**src/rtl/alu_seq_pkg.sv**
```systemverilog
`default_nettype none
// +----------------------------------------------------------------------------+
// | Package : alu_seq_pkg                                                      |
// | Shared encodings for the sequential ALU: function codes, post-shift        |
// | controls, iterative-core operation kinds and the control FSM states.       |
// | Revision: 1.0 - initial release                                            |
// +----------------------------------------------------------------------------+
package alu_seq_pkg;

  // Function codes carried on funct
  localparam int unsigned ALU_ADD  = 0;
  localparam int unsigned ALU_SUB  = 1;
  localparam int unsigned ALU_AND  = 2;
  localparam int unsigned ALU_OR   = 3;
  localparam int unsigned ALU_XOR  = 4;
  localparam int unsigned ALU_NOT  = 5;
  localparam int unsigned ALU_PSST = 6;
  localparam int unsigned ALU_PSSY = 7;
  localparam int unsigned ALU_SHL  = 8;
  localparam int unsigned ALU_SHR  = 9;
  localparam int unsigned ALU_SAR  = 10;
  localparam int unsigned ALU_MUL  = 11;

  // Post-shift encodings carried on shiftCtrl
  localparam logic [1:0] SH_NONE = 2'b00;
  localparam logic [1:0] SH_SHL1 = 2'b01;
  localparam logic [1:0] SH_SHR1 = 2'b10;
  localparam logic [1:0] SH_SAR1 = 2'b11;

  // Iterative-core operation kinds; these equal funct[1:0] of codes 8..11
  localparam logic [1:0] IT_SHL = 2'b00;
  localparam logic [1:0] IT_SHR = 2'b01;
  localparam logic [1:0] IT_SAR = 2'b10;
  localparam logic [1:0] IT_MUL = 2'b11;

  typedef enum logic [1:0] {
    S_IDLE = 2'd0,
    S_ITER = 2'd1,
    S_DONE = 2'd2
  } state_e;

endpackage
`default_nettype wire

```
**src/rtl/alu_seq_unit_if.sv**
```systemverilog
`default_nettype none
// +----------------------------------------------------------------------------+
// | Interface : alu_seq_unit_if                                                |
// | Request/response bundle of the sequential ALU.                             |
// |   request : in_valid/in_ready, T, Y, funct, shiftCtrl                      |
// |   response: out_valid/out_ready, Result, flagZ/N/C/V, illegal              |
// |   master  : the requester (control unit); slave: the ALU                   |
// | Revision: 1.0 - initial release                                            |
// +----------------------------------------------------------------------------+
interface alu_seq_unit_if #(
  parameter int DATA_WIDTH  = 16,
  parameter int FUNCT_WIDTH = 5
);
  logic                   in_valid;
  logic                   in_ready;
  logic [DATA_WIDTH-1:0]  T;
  logic [DATA_WIDTH-1:0]  Y;
  logic [FUNCT_WIDTH-1:0] funct;
  logic [1:0]             shiftCtrl;
  logic                   out_valid;
  logic                   out_ready;
  logic [DATA_WIDTH-1:0]  Result;
  logic                   flagZ;
  logic                   flagN;
  logic                   flagC;
  logic                   flagV;
  logic                   illegal;

  modport master (
    output in_valid, T, Y, funct, shiftCtrl, out_ready,
    input  in_ready, out_valid, Result, flagZ, flagN, flagC, flagV, illegal
  );

  modport slave (
    input  in_valid, T, Y, funct, shiftCtrl, out_ready,
    output in_ready, out_valid, Result, flagZ, flagN, flagC, flagV, illegal
  );
endinterface
`default_nettype wire

```
**src/rtl/alu_iter_core.sv**
```systemverilog
`default_nettype none
// +----------------------------------------------------------------------------+
// | Module  : alu_iter_core                                                    |
// | Bit-serial datapath for variable shifts (one position per step) and        |
// | unsigned shift-add multiply (one multiplier bit per step).                 |
// |   i_load     : capture operands, kind and step count                       |
// |   i_step     : advance one iteration                                       |
// |   o_acc_nxt  : accumulator value after the current step                    |
// |   o_carry_nxt: last bit shifted out after the current step (0 for MUL)     |
// |   o_last     : the current step is the final one                           |
// | Revision: 1.0 - initial release                                            |
// +----------------------------------------------------------------------------+
module alu_iter_core
  import alu_seq_pkg::*;
#(
  parameter int DATA_WIDTH = 16,
  parameter int CNT_WIDTH  = 5
) (
  input  wire                  clk,
  input  wire                  rst_n,
  input  wire                  i_load,
  input  wire                  i_step,
  input  wire [1:0]            i_kind,
  input  wire [DATA_WIDTH-1:0] i_t,
  input  wire [DATA_WIDTH-1:0] i_y,
  input  wire [CNT_WIDTH-1:0]  i_cnt_init,
  output logic [DATA_WIDTH-1:0] o_acc_nxt,
  output logic                 o_carry_nxt,
  output logic                 o_last
);

  logic [1:0]            r_kind;
  logic [CNT_WIDTH-1:0]  r_cnt;
  logic [DATA_WIDTH-1:0] r_acc;
  logic [DATA_WIDTH-1:0] r_mcand;
  logic [DATA_WIDTH-1:0] r_mplier;
  logic                  r_carry;

  // Next accumulator/carry are exposed so the caller can capture the final
  // value on the same edge that performs the last step.
  always_comb begin
    o_acc_nxt   = r_acc;
    o_carry_nxt = r_carry;
    case (r_kind)
      IT_SHL: begin
        o_acc_nxt   = {r_acc[DATA_WIDTH-2:0], 1'b0};
        o_carry_nxt = r_acc[DATA_WIDTH-1];
      end
      IT_SHR: begin
        o_acc_nxt   = {1'b0, r_acc[DATA_WIDTH-1:1]};
        o_carry_nxt = r_acc[0];
      end
      IT_SAR: begin
        o_acc_nxt   = {r_acc[DATA_WIDTH-1], r_acc[DATA_WIDTH-1:1]};
        o_carry_nxt = r_acc[0];
      end
      default: begin
        o_acc_nxt = r_mplier[0] ? (r_acc + r_mcand) : r_acc;
      end
    endcase
  end

  assign o_last = (r_cnt == CNT_WIDTH'(1));

  always_ff @(posedge clk or negedge rst_n) begin
    if (!rst_n) begin
      r_kind   <= IT_SHL;
      r_cnt    <= '0;
      r_acc    <= '0;
      r_mcand  <= '0;
      r_mplier <= '0;
      r_carry  <= 1'b0;
    end else if (i_load) begin
      r_kind   <= i_kind;
      r_cnt    <= i_cnt_init;
      r_acc    <= (i_kind == IT_MUL) ? '0 : i_t;
      r_mcand  <= i_t;
      r_mplier <= i_y;
      r_carry  <= 1'b0;
    end else if (i_step) begin
      r_cnt    <= r_cnt - CNT_WIDTH'(1);
      r_acc    <= o_acc_nxt;
      r_carry  <= o_carry_nxt;
      r_mcand  <= {r_mcand[DATA_WIDTH-2:0], 1'b0};
      r_mplier <= {1'b0, r_mplier[DATA_WIDTH-1:1]};
    end
  end

endmodule
`default_nettype wire

```
**src/rtl/alu_seq_unit.sv**
```systemverilog
`default_nettype none
// +----------------------------------------------------------------------------+
// | Module  : alu_seq_unit                                                     |
// | Sequential ALU for the Forth core datapath. Logic/add ops finish in one    |
// | cycle; variable shifts and multiply run on alu_iter_core. A post-shift     |
// | is applied to the core result and Result/flags are registered.            |
// |   clk, rst_n : clock, asynchronous active-low reset                        |
// |   bus        : alu_seq_unit_if.slave (request + response handshakes)       |
// | Revision: 1.0 - initial release                                            |
// +----------------------------------------------------------------------------+
module alu_seq_unit
  import alu_seq_pkg::*;
#(
  parameter int DATA_WIDTH  = 16,
  parameter int FUNCT_WIDTH = 5,
  parameter int SHAMT_WIDTH = $clog2(DATA_WIDTH)
) (
  input wire            clk,
  input wire            rst_n,
  alu_seq_unit_if.slave bus
);

  localparam int c_CNT_WIDTH = SHAMT_WIDTH + 1;

  state_e                r_state;
  state_e                w_state_nxt;
  logic [1:0]            r_shctl;
  logic [DATA_WIDTH-1:0] r_result;
  logic                  r_z, r_n, r_c, r_v, r_illegal;

  logic [31:0]            w_fcode;
  logic                   w_accept;
  logic [SHAMT_WIDTH-1:0] w_shamt;
  logic                   w_goes_iter;
  logic [c_CNT_WIDTH-1:0] w_cnt_init;

  logic [DATA_WIDTH:0]   w_sum, w_diff;
  logic [DATA_WIDTH-1:0] w_alu_res;
  logic                  w_alu_c, w_alu_v, w_alu_ill;

  logic [DATA_WIDTH-1:0] w_core_acc_nxt;
  logic                  w_core_carry_nxt, w_core_last;

  logic [DATA_WIDTH-1:0] w_fin_res, w_ps;
  logic [1:0]            w_fin_sh;
  logic                  w_fin_c, w_fin_v, w_fin_ill, w_load_out;

  assign w_fcode  = 32'(bus.funct);
  assign w_accept = bus.in_valid && (r_state == S_IDLE);
  assign w_shamt  = bus.Y[SHAMT_WIDTH-1:0];

  // A shift by zero needs no iterations, so it completes like a one-cycle op.
  assign w_goes_iter = (w_fcode == ALU_MUL) ||
                       ((w_fcode >= ALU_SHL) && (w_fcode <= ALU_SAR) && (w_shamt != '0));
  assign w_cnt_init  = (w_fcode == ALU_MUL) ? c_CNT_WIDTH'(DATA_WIDTH)
                                            : {1'b0, w_shamt};

  // Single-cycle ALU, evaluated on the live request at the accept edge
  assign w_sum  = {1'b0, bus.T} + {1'b0, bus.Y};
  assign w_diff = {1'b0, bus.T} - {1'b0, bus.Y};

  always_comb begin
    w_alu_res = '0;
    w_alu_c   = 1'b0;
    w_alu_v   = 1'b0;
    w_alu_ill = 1'b0;
    case (w_fcode)
      ALU_ADD: begin
        w_alu_res = w_sum[DATA_WIDTH-1:0];
        w_alu_c   = w_sum[DATA_WIDTH];
        w_alu_v   = (bus.T[DATA_WIDTH-1] == bus.Y[DATA_WIDTH-1]) &&
                    (w_sum[DATA_WIDTH-1] != bus.T[DATA_WIDTH-1]);
      end
      ALU_SUB: begin
        w_alu_res = w_diff[DATA_WIDTH-1:0];
        w_alu_c   = ~w_diff[DATA_WIDTH];   // no borrow means T >= Y
        w_alu_v   = (bus.T[DATA_WIDTH-1] != bus.Y[DATA_WIDTH-1]) &&
                    (w_diff[DATA_WIDTH-1] != bus.T[DATA_WIDTH-1]);
      end
      ALU_AND:  w_alu_res = bus.T & bus.Y;
      ALU_OR:   w_alu_res = bus.T | bus.Y;
      ALU_XOR:  w_alu_res = bus.T ^ bus.Y;
      ALU_NOT:  w_alu_res = ~bus.T;
      ALU_PSST: w_alu_res = bus.T;
      ALU_PSSY: w_alu_res = bus.Y;
      ALU_SHL, ALU_SHR, ALU_SAR: w_alu_res = bus.T;  // zero-distance case
      ALU_MUL:  w_alu_res = '0;                        // always iterative
      default:  w_alu_ill = 1'b1;
    endcase
  end

  alu_iter_core #(
    .DATA_WIDTH (DATA_WIDTH),
    .CNT_WIDTH  (c_CNT_WIDTH)
  ) u_core (
    .clk         (clk),
    .rst_n       (rst_n),
    .i_load      (w_accept && w_goes_iter),
    .i_step      (r_state == S_ITER),
    .i_kind      (bus.funct[1:0]),
    .i_t         (bus.T),
    .i_y         (bus.Y),
    .i_cnt_init  (w_cnt_init),
    .o_acc_nxt   (w_core_acc_nxt),
    .o_carry_nxt (w_core_carry_nxt),
    .o_last      (w_core_last)
  );

  // Pick the finishing source: the iterative core in ITER, the live ALU in IDLE.
  // shiftCtrl comes from the latched copy once the request has left the bus.
  always_comb begin
    w_fin_res = w_alu_res;
    w_fin_c   = w_alu_c;
    w_fin_v   = w_alu_v;
    w_fin_ill = w_alu_ill;
    w_fin_sh  = bus.shiftCtrl;
    if (r_state == S_ITER) begin
      w_fin_res = w_core_acc_nxt;
      w_fin_c   = w_core_carry_nxt;
      w_fin_v   = 1'b0;
      w_fin_ill = 1'b0;
      w_fin_sh  = r_shctl;
    end
  end

  always_comb begin
    w_ps = w_fin_res;
    case (w_fin_sh)
      SH_SHL1: w_ps = {w_fin_res[DATA_WIDTH-2:0], 1'b0};
      SH_SHR1: w_ps = {1'b0, w_fin_res[DATA_WIDTH-1:1]};
      SH_SAR1: w_ps = {w_fin_res[DATA_WIDTH-1], w_fin_res[DATA_WIDTH-1:1]};
      default: w_ps = w_fin_res;
    endcase
  end

  assign w_load_out = (w_accept && !w_goes_iter) ||
                      ((r_state == S_ITER) && w_core_last);

  always_comb begin
    w_state_nxt = r_state;
    case (r_state)
      S_IDLE:  if (bus.in_valid)  w_state_nxt = w_goes_iter ? S_ITER : S_DONE;
      S_ITER:  if (w_core_last)   w_state_nxt = S_DONE;
      S_DONE:  if (bus.out_ready) w_state_nxt = S_IDLE;
      default: w_state_nxt = S_IDLE;
    endcase
  end

  always_ff @(posedge clk or negedge rst_n) begin
    if (!rst_n) begin
      r_state   <= S_IDLE;
      r_shctl   <= SH_NONE;
      r_result  <= '0;
      r_z       <= 1'b0;
      r_n       <= 1'b0;
      r_c       <= 1'b0;
      r_v       <= 1'b0;
      r_illegal <= 1'b0;
    end else begin
      r_state <= w_state_nxt;
      if (w_accept) r_shctl <= bus.shiftCtrl;
      if (w_load_out) begin
        r_result  <= w_ps;
        r_z       <= (w_ps == '0);
        r_n       <= w_ps[DATA_WIDTH-1];
        r_c       <= w_fin_c;
        r_v       <= w_fin_v;
        r_illegal <= w_fin_ill;
      end
    end
  end

  assign bus.in_ready  = (r_state == S_IDLE);
  assign bus.out_valid = (r_state == S_DONE);
  assign bus.Result    = r_result;
  assign bus.flagZ     = r_z;
  assign bus.flagN     = r_n;
  assign bus.flagC     = r_c;
  assign bus.flagV     = r_v;
  assign bus.illegal   = r_illegal;

endmodule
`default_nettype wire

```
**src/flat_wrapper.sv**
```systemverilog
// flat-port wrapper written by rule: the top's interface ports become plain ports
module alu_seq_unit_flat import alu_seq_pkg::*;
#(
  parameter int DATA_WIDTH  = 16,
  parameter int FUNCT_WIDTH = 5,
  parameter int SHAMT_WIDTH = $clog2(DATA_WIDTH)
)
  (clk, rst_n, bus_in_valid, bus_T, bus_Y, bus_funct, bus_shiftCtrl, bus_out_ready, bus_in_ready, bus_out_valid, bus_Result, bus_flagZ, bus_flagN, bus_flagC, bus_flagV, bus_illegal);
  alu_seq_unit_if #(.DATA_WIDTH(DATA_WIDTH), .FUNCT_WIDTH(FUNCT_WIDTH)) bus_i ();
  input wire clk;
  input wire rst_n;
  input wire logic [$bits(bus_i.in_valid)-1:0] bus_in_valid;
  input wire logic [$bits(bus_i.T)-1:0] bus_T;
  input wire logic [$bits(bus_i.Y)-1:0] bus_Y;
  input wire logic [$bits(bus_i.funct)-1:0] bus_funct;
  input wire logic [$bits(bus_i.shiftCtrl)-1:0] bus_shiftCtrl;
  input wire logic [$bits(bus_i.out_ready)-1:0] bus_out_ready;
  output wire logic [$bits(bus_i.in_ready)-1:0] bus_in_ready;
  output wire logic [$bits(bus_i.out_valid)-1:0] bus_out_valid;
  output wire logic [$bits(bus_i.Result)-1:0] bus_Result;
  output wire logic [$bits(bus_i.flagZ)-1:0] bus_flagZ;
  output wire logic [$bits(bus_i.flagN)-1:0] bus_flagN;
  output wire logic [$bits(bus_i.flagC)-1:0] bus_flagC;
  output wire logic [$bits(bus_i.flagV)-1:0] bus_flagV;
  output wire logic [$bits(bus_i.illegal)-1:0] bus_illegal;
  assign bus_i.in_valid = bus_in_valid;
  assign bus_i.T = bus_T;
  assign bus_i.Y = bus_Y;
  assign bus_i.funct = bus_funct;
  assign bus_i.shiftCtrl = bus_shiftCtrl;
  assign bus_i.out_ready = bus_out_ready;
  assign bus_in_ready = bus_i.in_ready;
  assign bus_out_valid = bus_i.out_valid;
  assign bus_Result = bus_i.Result;
  assign bus_flagZ = bus_i.flagZ;
  assign bus_flagN = bus_i.flagN;
  assign bus_flagC = bus_i.flagC;
  assign bus_flagV = bus_i.flagV;
  assign bus_illegal = bus_i.illegal;
  alu_seq_unit #(.DATA_WIDTH(DATA_WIDTH), .FUNCT_WIDTH(FUNCT_WIDTH), .SHAMT_WIDTH(SHAMT_WIDTH)) u_core (.clk(clk), .rst_n(rst_n), .bus(bus_i));
endmodule
```
**config.mk**
```make
export PLATFORM = asap7
export DESIGN_NAME = alu_seq_unit_flat
export DESIGN_NICKNAME = d
export VERILOG_FILES = /design/src/rtl/alu_seq_pkg.sv /design/src/rtl/alu_seq_unit_if.sv /design/src/rtl/alu_iter_core.sv /design/src/rtl/alu_seq_unit.sv /design/src/flat_wrapper.sv
export SDC_FILE = /design/constraint.sdc
export NUM_CORES = 1
export LEC_CHECK = 0
export BUFFER_PORTS_ARGS = -buffer_cell BUFx2_ASAP7_75t_R
export CORE_UTILIZATION = 40
export CORNER = BC
export CTS_BUF_LIST = BUFx8_ASAP7_75t_R
export CTS_CLUSTER_SIZE = 12
export DETAILED_ROUTE_END_ITERATION = 7
export PLACE_DENSITY = 0.61
export SKIP_LAST_GASP = 1
export SLEW_MARGIN = 20
export SYNTH_ARGS = -nofsm -noshare
export SYNTH_HDL_FRONTEND = slang
export SYNTH_SLANG_ARGS = --single-unit
```
**constraint.sdc**
```tcl
# times in ps, capacitances in fF
create_clock -name clk -period 440 [get_ports clk]
set_clock_uncertainty 15 [all_clocks]
set_input_delay 22 -clock clk [delete_from_list [all_inputs] [get_ports clk]]
set_output_delay 22 -clock clk [all_outputs]
set_load 0.5 [all_outputs]
```
### Word-level counts from Yosys, hierarchy flattened

Index checks and enable logic that the tools add are counted.

* register bits: 81
* output and inout bits: 23
* logic and storage cells: 103
* input port bits: 43

* equality and inequality tests: 27
* reductions and logical operators: 21
* bitwise logic cells: 5
* muxes and demuxes: 30
* $lt $le $gt $ge: 2
* add/sub/neg operators: 4

Operator list (count)
* $mux W16: 9
* $pmux W16 S8: 1
* $pmux W16 S3: 2
* $logic_not A32 Y1: 1
* $eq A5 B3 Y1 const B: 4
* $eq A5 B4 Y1 const B: 4
* $add A16 B16 Y17: 1
* $sub A16 B16 Y17: 1
* $add A16 B16 Y16: 1
* $and A16 B16 Y16: 1
* $logic_not A16 Y1: 1
* $not A16 Y16: 1
* $or A16 B16 Y16: 1
* $xor A16 B16 Y16: 1
* $mux W5: 3
* $reduce_or A12 Y1: 1
* $eq A2 B2 Y1 const B: 5
* $eq A5 B1 Y1 const B: 2
* $eq A5 B2 Y1 const B: 2
* $mux W2: 5
* $logic_and A1 B1 Y1: 8
* $eq A2 B1 Y1 const B: 3
* $mux W1: 6
* $pmux W1 S2: 3
* other kinds (17): 22

### Depth between registers and ports, before layout

Gate-level depths: netlist of run 1.

* depth after elaboration: 7
* depth in mapped cells: 18

### By module

A second synthesis of run 1 with hierarchy kept.

* cells, all modules: 1209
* area, all modules: 144.648 um2

By module, submodules not included
* alu_seq_unit: instances 1, cells an instance 661, area an instance 74.897 um2, sequential area each 9.098 um2
* alu_iter_core: instances 1, cells an instance 548, area an instance 69.751 um2, sequential area each 21.228 um2

### Least setup slack after synthesis of run 1

No wires, ideal clock.

* kind: input-to-reg
* from: input port bus_Y[3]
* to: register u_core.r_z (netlist: u_core.bus.flagZ)
* setup slack: 22.4 ps
* data arrival time: 387.7 ps
* setup time: 15.0 ps
* stages: 18
* cells stage by stage: BUFx3 > XNOR2x2 > OA211x2 > OA31x2 > OA211x2 > OA21x2 > OAI21x1 > AO21x1 > NAND2x1 > MAJx2 > INVx1 > FAx1 > AO222x2 > OR3x1 > AND2x2 > AOI211x1 > AO221x1 > AO32x1

* word-level cells in the longest chain between the ends: 6

RTL lines
* start, declared: line flat_wrapper.sv:14 `input wire logic [$bits(bus_i.Y)-1:0] bus_Y;`
* parallel branches: the longest is 6 deep, another holds $add A16 B16 Y17
* end signal, assigned: line alu_seq_unit.sv:164 `r_z <= (w_ps == '0);`
* end, declared: line alu_seq_unit.sv:29 `logic r_z, r_n, r_c, r_v, r_illegal;`

Several ways; the timed one is not identified.
A chain may end at the register's enable or synchronous reset.

### Final worst setup path of run 1

* from: register u_core.u_core.r_acc[0]
* to: register u_core.r_z (netlist: u_core.bus.flagZ)

* word-level cells in the longest chain between the ends: 6

RTL lines
* start, declared: line alu_iter_core.sv:34 `logic [DATA_WIDTH-1:0] r_acc;`
* start signal, assigned: line alu_iter_core.sv:76 `r_acc <= (i_kind == IT_MUL) ? '0 : i_t;`
* start signal, assigned: line alu_iter_core.sv:82 `r_acc <= o_acc_nxt;`
* $add A16 B16 Y16: line alu_iter_core.sv:58 `o_acc_nxt = r_mplier[0] ? (r_acc + r_mcand) : r_acc;`
* $mux W16: line alu_iter_core.sv:58
* $pmux W16 S3 (*): line alu_iter_core.sv:44 `case (r_kind)`
* $mux W16 (*): line alu_seq_unit.sv:117 `if (r_state == S_ITER) begin`
* $pmux W16 S3 (*): line alu_seq_unit.sv:128 `case (w_fin_sh)`
* $logic_not A16 Y1 (*): line alu_seq_unit.sv:164

Mark *: on every way between the ends. The rest lies on a longest branch, timed or not.

==> flow_metrics.tcl, run 1 <==
set metrics [dict create \
    yosys.area.top_type "DFFASRHQNx1" \
    path_common_cell "OAI21x1" \
    finalHoldViolCount 0 \
    antenna_left 0 \
    root_buffer "BUFx8" \
    cts_buffer_depth 2 \
    cts_setup_buffers 0 \
    setup_violations 0 \
    place_inst 1400 \
    crit_required_ps 463 \
    synthAdderAreaFrac_pct 3.014 \
    crit_slowest_cell "DFFASRHQNx1" \
    cts_tree "built" \
    yosysMostFrequentCell "AO21x1" \
    instances_no_fill 1455 \
    grt-ovfl-total 0 \
    clk_pin_slew_ps 16 \
    die_h_um 20.73 \
    reg2regPathDepth 13 \
    clk_latency_ps 43 \
    worstSetupPathType "reg -> reg" \
    max_stage_delay_ps 55 \
    cts.sinks 80 \
    p_leak_nw 89.74 \
    ys.flop_type "DFFASRHQNx1" \
    wl_m3_um 1976 \
    routed_wl_um 3880 \
    status "completed" \
    crit_family "compound AO/OA/AOI/OAI gates" \
    powerDensity_nw_per_um2 14750 \
    drive_gt1_share_pct 37.13 \
    avgSynthCellArea_um2 0.1180 \
    grt_pass1_wl_um 5817 \
    ir_worst_vdd_mv 3.102 \
    worst_pin_slew_ps 215.5 \
    path_buf_inv 0 \
    tns_ps 0 \
    syn_inst 1189 \
    grt_pass1_vias 10510 \
    synth-simple-area-share_pct 24.18 \
    synth_commonest_cells "AO21x1, INVx1, BUFx2, DFFASRHQNx1, AND2x2" \
    rrSetupSlack_ps 33 \
    worstSetupStartpointType "flip-flop" \
    drt-m2-wl_um 1451 \
    post-route-util_pct 43.96 \
    fin_crit_sh_pct 92.41 \
    fmax_mhz 2460 \
    min_period_ps 406.6 \
    final_cell_area_um2 153.0 \
    gp_congestion 0.6129 \
    cp_num_cells 13 \
    critPathMaxFanout 8 \
    start_util_pct 40.30 \
    drc 0 \
    report.final.slew_viol_count 0 \
    mappedNetlistArea_um2 140.3 \
    slew_headroom_pct 32.66 \
    dr_total_vias 12156 \
    syn_to_final_growth_pct 9.095 \
    ys_warn_count 1 \
    cts_hold_buf 39 \
    fill_cells 1903 \
    die-area_um2 429.6 \
    cts_resized 0 \
    ys_ff_latch 80 \
    layout.nets 1359 \
    cp.arrival_ps 430 \
    yosys-top-cells-area "DFFASRHQNx1, AO21x1, OA211x2" \
    hp-class "in -> async" \
    timing.hold.ws_ps 1.458 \
    core-area_um2 348.1 \
    synth.distinct_cells 44 \
    cts_buffers 9 \
    vias_per_cell 8.355 \
    grt_max_degree 55 \
    path_cells "OR2x2, FAx1, MAJx2, AO221x1, OA211x2, OAI21x1, AND5x1, XNOR2x2, OA22x2, OAI21x1, NOR2x1, OA221x2, AO32x1" \
    drt_iter0_drc 405 \
    rsz0062_at_grt "false" \
    numPortBuffers 65 \
    die_w_um 20.73 \
    placed_area_um2 147.7 \
    dp_hpwl_um 2935 \
    ys_async_sr_fraction_pct 100.0 \
    cts-htree-levels 3 \
    std_cell_rows 69 \
    ios 66 \
    maxCapViolations 0 \
    synth_comb_area_leader "compound AO/OA/AOI/OAI gates" \
    track_usage_pct 10.65 \
    synth_compound_area_share_pct 35.04 \
    route.m4.wl_um 365 \
    crit_path_end_kind "flip-flop" \
    synth-xor-area-share_pct 6.870 \
    n_antenna_cell 0 \
    seq_area_frac_synth_pct 21.62 \
    yosys.area.top_type_share_pct 21.62 \
    wire_per_inst_um 2.667 \
    drt_pass1_iterations 6 \
]
-- where the power goes --
group	switching (mW)	leakage (nW)	total (mW)	internal, mW
Combinational	0.681	78.8	1.44	0.758
Clock	0.116	1.91	0.227	0.111
Sequential	0.153	9.00	0.590	0.437
-- final cells by class --
class                           count  area, µm²  area share (%)
Clock buffer                       10      1.750           1.143
Timing Repair Buffer              137      10.61           6.936
Tie cell                           80      3.499           2.287
Tap cell                          138      4.024           2.630
Clock inverter                      6     0.7290          0.4764
Multi-Input combinational cell    886      96.93           63.34
Sequential cell                    80      30.33           19.82
Inverter                          118      5.161           3.373
-- placed cells by master, fill, tap and decap left out, types with 34 or more instances in the layout --
cell,netlist,layout
AO221x1,34,34
INVx1,118,119
TIEHIx1,1,80
OR3x1,41,41
AND3x1,53,53
OA21x2,50,50
DFFASRHQNx1,80,80
BUFx2,98,104
AND2x2,73,73
NOR2x1,48,48
NAND2x1,61,61
OA211x2,63,63
XNOR2x2,37,37
AO21x1,159,159
-- per-stage QoR --
stage,total power [mW],setup slack [ps]
2_1_floorplan,1.850,22.36
3_3_place_gp,2.009,12.07
3_5_place_dp,2.019,5.567
4_1_cts,2.253,39.05
5_1_grt,2.332,26.39
6_report,2.257,33.42
-- metal layers --
layer | GRT usage, % | share of wire, % | up-vias
M6 | 0 | 0 | 0
M2 | 25.11 | 37 | 6845
M3 | 22.43 | 51 | 813
M5 | 2.069 | 2.2 | 0
M4 | 1.858 | 9.4 | 67
M1 | - | - | 4431
M7 | 0 | 0 | -
-- flip-flops by register name, indices dropped and copies added (netlist names), 2 cells and up --
| signal | flops |
|---|---|
| u_core.u_core.r_mcand | 16 |
| u_core.r_shctl | 2 |
| u_core.u_core.r_mplier | 16 |
| u_core.u_core.r_cnt | 5 |
| u_core.bus.Result | 15 |
| u_core.u_core.r_kind | 2 |
| u_core.r_state | 2 |
| u_core.u_core.r_acc | 16 |
-- final timing paths --
kind | from | endpoint
max | u_core.u_core.r_acc[0] | u_core.bus.flagZ
min | rst_n | u_core.bus.flagC
max reg2reg | u_core.u_core.r_acc[0] | u_core.bus.flagZ
min reg2reg | u_core.bus.Result[8] | u_core.bus.Result[8]
max in group asynchronous | rst_n | u_core.u_core.r_acc[7]
min in group clk | bus_Y[11] | u_core.u_core.r_mplier[11]
-- logic make-up (layout without fill, tap and decap cells) --
group,count (synthesis),in the layout
AND/OR/NAND/NOR,366,366
XOR/XNOR,60,60
adder cells (fa/ha/maj),30,30
flip-flops,80,80
buffers and inverters,222,271
AO/OA/AOI/OAI,430,430
other,1,80
Note: power is estimated with default switching activity, not from simulation.
==> run 2, diff against run 1 <==
--- a/config.mk
+++ b/config.mk
@@ -6,12 +6,12 @@
 export NUM_CORES = 1
 export LEC_CHECK = 0
 export BUFFER_PORTS_ARGS = -buffer_cell BUFx2_ASAP7_75t_R
-export CORE_UTILIZATION = 40
+export CORE_UTILIZATION = 30
 export CORNER = BC
 export CTS_BUF_LIST = BUFx8_ASAP7_75t_R
 export CTS_CLUSTER_SIZE = 12
 export DETAILED_ROUTE_END_ITERATION = 7
-export PLACE_DENSITY = 0.61
+export PLACE_DENSITY = 0.51
 export SKIP_LAST_GASP = 1
 export SLEW_MARGIN = 20
 export SYNTH_ARGS = -nofsm -noshare
==> constraint.sdc (replaced) <==
# times in ps, capacitances in fF
create_clock -name clk -period 330 [get_ports clk]
set_clock_uncertainty 15 [all_clocks]
set_input_delay 16.5 -clock clk [delete_from_list [all_inputs] [get_ports clk]]
set_output_delay 16.5 -clock clk [all_outputs]
set_load 0.5 [all_outputs]
==> run 2 against run 1 <==
- the flow now finishes with violations (negative hold slack, negative setup slack)
- critical path depth rose by 1
- maximum frequency rose by 11%
- via count rose by 6.8%
- routed wire length rose by 14%
- register-to-register slack got worse by 68 ps
- sequential share of layout area fell by 2.4 points
- cell area rose by 14%
- combinational power rose by 67%
- first-iteration DRC count fell by 17%
- sequential power rose by 21%
- largest power group unchanged
- highest routed layer unchanged
==> flow_metrics.tcl, run 2 (synthesis gave the netlist of run 1 again) <==
set metrics [dict create \
    status "finished with violations" \
    violations "negative hold slack, negative setup slack" \
    hold_depth 3 \
    worstSetupPathType "reg -> reg" \
    hp-class "in -> reg" \
    numPortBuffers 65 \
    ios 66 \
    wire_per_inst_um 2.601 \
    drt_iter0_drc 337 \
    busiest_layer "M2" \
    hp-start "bus_T[14]" \
    drt_pass1_iterations 4 \
    track_usage_pct 9.414 \
    m2_usage_pct 22.17 \
    setup_violations 12 \
    clk_latency_ps 44 \
    multi_input_area_um2 97.28 \
    crit_path_end_kind "flip-flop" \
    layout_common_cells "BUFx3, AO21x1, INVx1" \
    min_period_ps 365.0 \
    routed_wl_um 4406 \
    use_m4_pct 1.463 \
    fill_cells 2395 \
    report.final.slew_viol_count 0 \
    n_antenna_cell 0 \
    maxCapViolations 0 \
    die_w_um 23.62 \
    start_util_pct 30.52 \
    reg2regPathDepth 14 \
    drc 0 \
    cts_buffers 9 \
    dp_hpwl_um 3475 \
    hold_end "u_core.u_core.r_mcand[14]" \
    std_cell_rows 79 \
    placed_area_um2 166.3 \
    instances_no_fill 1694 \
    grt-ovfl-total 0 \
    slew_headroom_pct 64.00 \
    r2r-end "u_core.bus.Result[12]" \
    worst_pin_slew_ps 115.2 \
    layout.nets 1579 \
    finalHoldViolCount 1 \
    tns_ps -249.5 \
    fin_crit_sh_pct 110.6 \
    timing.rr.start "u_core.u_core.r_acc[0]" \
    cp.arrival_ps 379 \
    p_leak_nw 108.1 \
    cts.sinks 80 \
    grtUsagem3_pct 20.28 \
    final_cell_area_um2 173.9 \
    cts_tree "built" \
    powerDensity_nw_per_um2 19660 \
    cts_buffer_depth 2 \
    final.setup.worst_slack_ps -34.97 \
    cts-htree-levels 3 \
    gp_congestion 0.5925 \
    ir_worst_vdd_mv 6.819 \
    die-area_um2 558.0 \
    core-area_um2 459.6 \
    die_h_um 23.62 \
    rsz0062_at_grt "true" \
    grt_pass1_wl_um 6586 \
    root_buffer "BUFx8" \
    largestRegisters "u_core.u_core.r_acc: 16 flops, u_core.u_core.r_mcand: 16 flops, u_core.u_core.r_mplier: 16 flops" \
    place_inst 1617 \
    critPathMaxFanout 4 \
    ff_latch_area_um2 30.33 \
    rrSetupSlack_ps -35 \
    grt_pass1_vias 11610 \
    vias_per_cell 7.662 \
    final_common_cell "BUFx3" \
    dr_total_vias 12980 \
    drive_gt1_share_pct 46.61 \
    clk_pin_slew_ps 15 \
    syn_to_final_growth_pct 23.94 \
    worstSetupStartpointType "flip-flop" \
    grt_max_degree 50 \
    timing.hold.ws_ps -0.3790 \
    crit_required_ps 344 \
    fmax_mhz 2740 \
    antenna_left 0 \
]
-- run 2: changes by cell type in the layout (fill, tap and decap cells not counted), moves of 2 or more --
| cell | change |
|---|---|
| AO21x1 | -3 |
| AO21x2 | +3 |
| BUFx2 | +9 |
| BUFx3 | +194 |
| BUFx6f | +18 |
| INVx1 | -2 |
| INVx2 | +3 |
| INVx3 | +2 |
| INVx4 | -3 |
-- run 2: final cells by class --
cell class / instances / share of cell area (%)
multi-input combinational: 886 / 55.95
tap: 158 / 2.650
clock inverter: 5 / 0.3355
inverter: 118 / 2.977
clock buffer: 10 / 1.006
timing repair buffer: 357 / 17.62
tie: 80 / 2.013
sequential: 80 / 17.44
-- run 2: through the flow --
step / hold WS, ps / utilization, % / worst slack [ps] / power (mW)
after global routing: 2.171 / 37.83 / -43.23 / 3.542
final: -0.3790 / 37.83 / -34.97 / 3.419
after floorplan: -15.40 / - / -65.49 / 2.472
after detailed placement: 21.09 / 36.19 / -70.87 / 3.049
after CTS: 0.04013 / 37.73 / -34.49 / 3.409
after global placement: 21.18 / 36.19 / -66.99 / 3.039
-- run 2: worst max path at each step --
stage,from,end,slack [ps],depth (start not counted)
CTS,u_core.u_core.r_mcand[0],u_core.bus.flagZ,-34,14
global route,u_core.u_core.r_mcand[1],u_core.bus.flagZ,-43,14
finish,u_core.u_core.r_acc[0],u_core.bus.Result[12],-35,14
detailed placement,bus_Y[4],u_core.bus.flagZ,-71,18
floorplan,bus_Y[3],u_core.bus.flagZ,-65,18
global placement,bus_Y[4],u_core.bus.flagZ,-67,18
-- run 2: report_power, final --
part | leakage (nW) | switching (mW) | internal, mW
Sequential | 9.00 | 0.133 | 0.582
Combinational | 97.3 | 1.08 | 1.34
Clock | 1.78 | 0.146 | 0.145
-- run 2: what timing repair did --
| item | CTS | global route |
|---|---|---|
| cloned | 0 | 0 |
| gates resized for setup | 8 | 1 |
| endpoints found under the setup margin | 14 | 13 |
| pin swaps | 22 | 19 |
| hold buffers | 48 | 0 |
| endpoints found under the hold margin | 71 | 0 |
| setup buffers | 13 | 3 |
-- run 2: critical path: stages (launching register included) --
cell	delay, ps
DFFASRHQNx1	42
OR2x2	19
FAx1	19
MAJx2	26
AO221x2	31
OA211x2	34
OAI21x1	9
AND5x1	28
XNOR2x2	27
OA22x2	20
OAI21x1	17
BUFx3	18
AO21x1	12
OA211x2	19
AO21x1	11
-- run 2: layer usage --
layer	wire length, µm	share of wire (%)
M3	2261	51
M5	72	1.6
M4	338	7.7
M2	1734	39
M7	0	0
M6	0	0
==> run 3, diff against run 2 <==
--- a/config.mk
+++ b/config.mk
@@ -12,6 +12,7 @@
 export CTS_CLUSTER_SIZE = 12
 export DETAILED_ROUTE_END_ITERATION = 7
 export PLACE_DENSITY = 0.51
+export REMOVE_ABC_BUFFERS = 1
 export SKIP_LAST_GASP = 1
 export SLEW_MARGIN = 20
 export SYNTH_ARGS = -nofsm -noshare
==> run 3 against run 2 <==
- the flow finishes with violations (negative setup slack)
- sequential cell count unchanged
- clock-buffer cell count is the same
- first-iteration DRC count down 9.5%
- routed wire length increased by 2.3%
- largest power group unchanged
==> flow_metrics.tcl, run 3 (synthesis gave the netlist of run 1 again) <==
set metrics [dict create \
    track_usage_pct 9.679 \
    maxCapViolations 0 \
    final_common_cell "BUFx3" \
    std_cell_rows 79 \
    ir_worst_vdd_mv 7.028 \
    p_leak_nw 108.4 \
    cts-htree-levels 3 \
    drt_iter0_drc 305 \
    dr_total_vias 13186 \
    placed_area_um2 166.8 \
    clk_latency_ps 45 \
    numPortBuffers 65 \
    layout.nets 1584 \
    root_buffer "BUFx8" \
    syn_to_final_growth_pct 24.18 \
    status "finished with violations" \
    setup_violations 12 \
    crit_path_end_kind "flip-flop" \
    worstSetupPathType "in -> reg" \
    fin_crit_sh_pct 110.9 \
    routed_wl_um 4508 \
    fmax_mhz 2733 \
    die_h_um 23.62 \
    core-area_um2 459.6 \
    violations "negative setup slack" \
    timing.hold.ws_ps 1.090 \
    dp_hpwl_um 3510 \
    gp_congestion 0.5792 \
    rsz0062_at_grt "true" \
    ios 66 \
    report.final.slew_viol_count 0 \
    vias_per_cell 7.756 \
    clk_pin_slew_ps 14 \
    drc 0 \
    drt_pass1_iterations 4 \
    worst_pin_slew_ps 113.3 \
    layout_common_cells "BUFx3, AO21x1, INVx1, BUFx2" \
    final.setup.worst_slack_ps -35.91 \
    powerDensity_nw_per_um2 19830 \
    place_inst 1623 \
    grt-ovfl-total 0 \
    die-area_um2 558.0 \
    die_w_um 23.62 \
    grt_pass1_wl_um 6705 \
    cts.sinks 80 \
    finalHoldViolCount 0 \
    cts_buffers 9 \
    crit_required_ps 345 \
    cp.arrival_ps 381 \
    cts_buffer_depth 2 \
    min_period_ps 365.9 \
    tns_ps -268.5 \
    hp-class "in -> async" \
    critPathMaxFanout 7 \
    start_util_pct 30.52 \
    n_antenna_cell 0 \
    worstSetupStartpointType "input port" \
    cts_tree "built" \
    antenna_left 0 \
    grt_pass1_vias 11781 \
    instances_no_fill 1700 \
    slew_headroom_pct 64.60 \
    wire_per_inst_um 2.652 \
    drive_gt1_share_pct 46.56 \
    grt_max_degree 44 \
    largestRegisters "u_core.u_core.r_acc: 16 flops, u_core.u_core.r_mcand: 16 flops, u_core.u_core.r_mplier: 16 flops" \
    place_ws_ps -77.79 \
    final_cell_area_um2 174.2 \
]
[run 3: cell types whose count changed in the layout (fill, tap and decap cells not counted), sizes merged]
| cell | delta |
|---|---|
| INV | +1 |
| BUF | +5 |
[run 3: per-stage QoR]
step | util [%] | power (mW)
after floorplan | - | 2.369
after global placement | 36.30 | 3.070
after detailed placement | 36.30 | 3.079
after CTS | 37.91 | 3.457
after global routing | 37.90 | 3.578
final | 37.90 | 3.454
[run 3: repair_timing]
item / in CTS / in global routing
hold buffers: 54 / 0
endpoints found under the hold margin: 87 / 0
pin swaps: 22 / 8
setup buffers: 9 / 1
setup endpoints to repair: 13 / 14
resized for setup: 8 / 1
[run 3: path summary, 6_finish.rpt]
kind                                        startpoint                  endpoint  slack, ps  cells past startpoint
max in group asynchronous                        rst_n  u_core.u_core.r_mcand[9]        232                      5
worst min register to register    u_core.bus.Result[8]      u_core.bus.Result[8]         24                      1
worst max register to register  u_core.u_core.r_acc[0]          u_core.bus.flagZ        -34                     14
worst max-delay path                          bus_Y[2]          u_core.bus.flagZ        -36                     17
min in group clk                              bus_T[5]  u_core.u_core.r_mcand[5]          3                      4
worst min-delay path                             rst_n         u_core.r_shctl[1]          1                      4
[run 3: layer usage]
metal / vias to the layer above / routed length (µm) / track usage [%]
M7: - / 0 / 0
M6: 0 / 0 / 0
M5: 0 / 91 / 1.710
M4: 72 / 421 / 2.135
M3: 774 / 2209 / 19.79
M2: 7458 / 1786 / 23.29
M1: 4882 / - / -
[run 3: critical path, cell delays in order]
cell and delay [ps]:
BUFx2 17, AO221x1 22, AO222x2 30, AND2x2 20
AO32x1 28, AO21x1 23, AO21x1 24, MAJx2 22
MAJx2 22, FAx1 28, INVx1 9, AO222x2 30
OR3x1 21, AND2x4 16, AOI211x1 10, AO221x1 21
AO32x1 18
[run 3: area by class of cell]
type	count	area, µm²
clock buffers	10	1.750
clock inverters	6	0.7144
fillers	2472	285.4
inverters	118	5.161
multi-input cells	886	97.15
flip-flops and latches	80	30.33
well taps	158	4.607
tie cells	80	3.499
repair buffers	362	30.98
[run 3: power by group]
group / switching (mW) / internal (mW) / leakage (nW) / total, mW
registers: 0.142 / 0.582 / 9.00 / 0.724
logic: 1.08 / 1.35 / 97.5 / 2.42
clock network: 0.159 / 0.148 / 1.89 / 0.307
total: 1.38 / 2.08 / 108 / 3.45
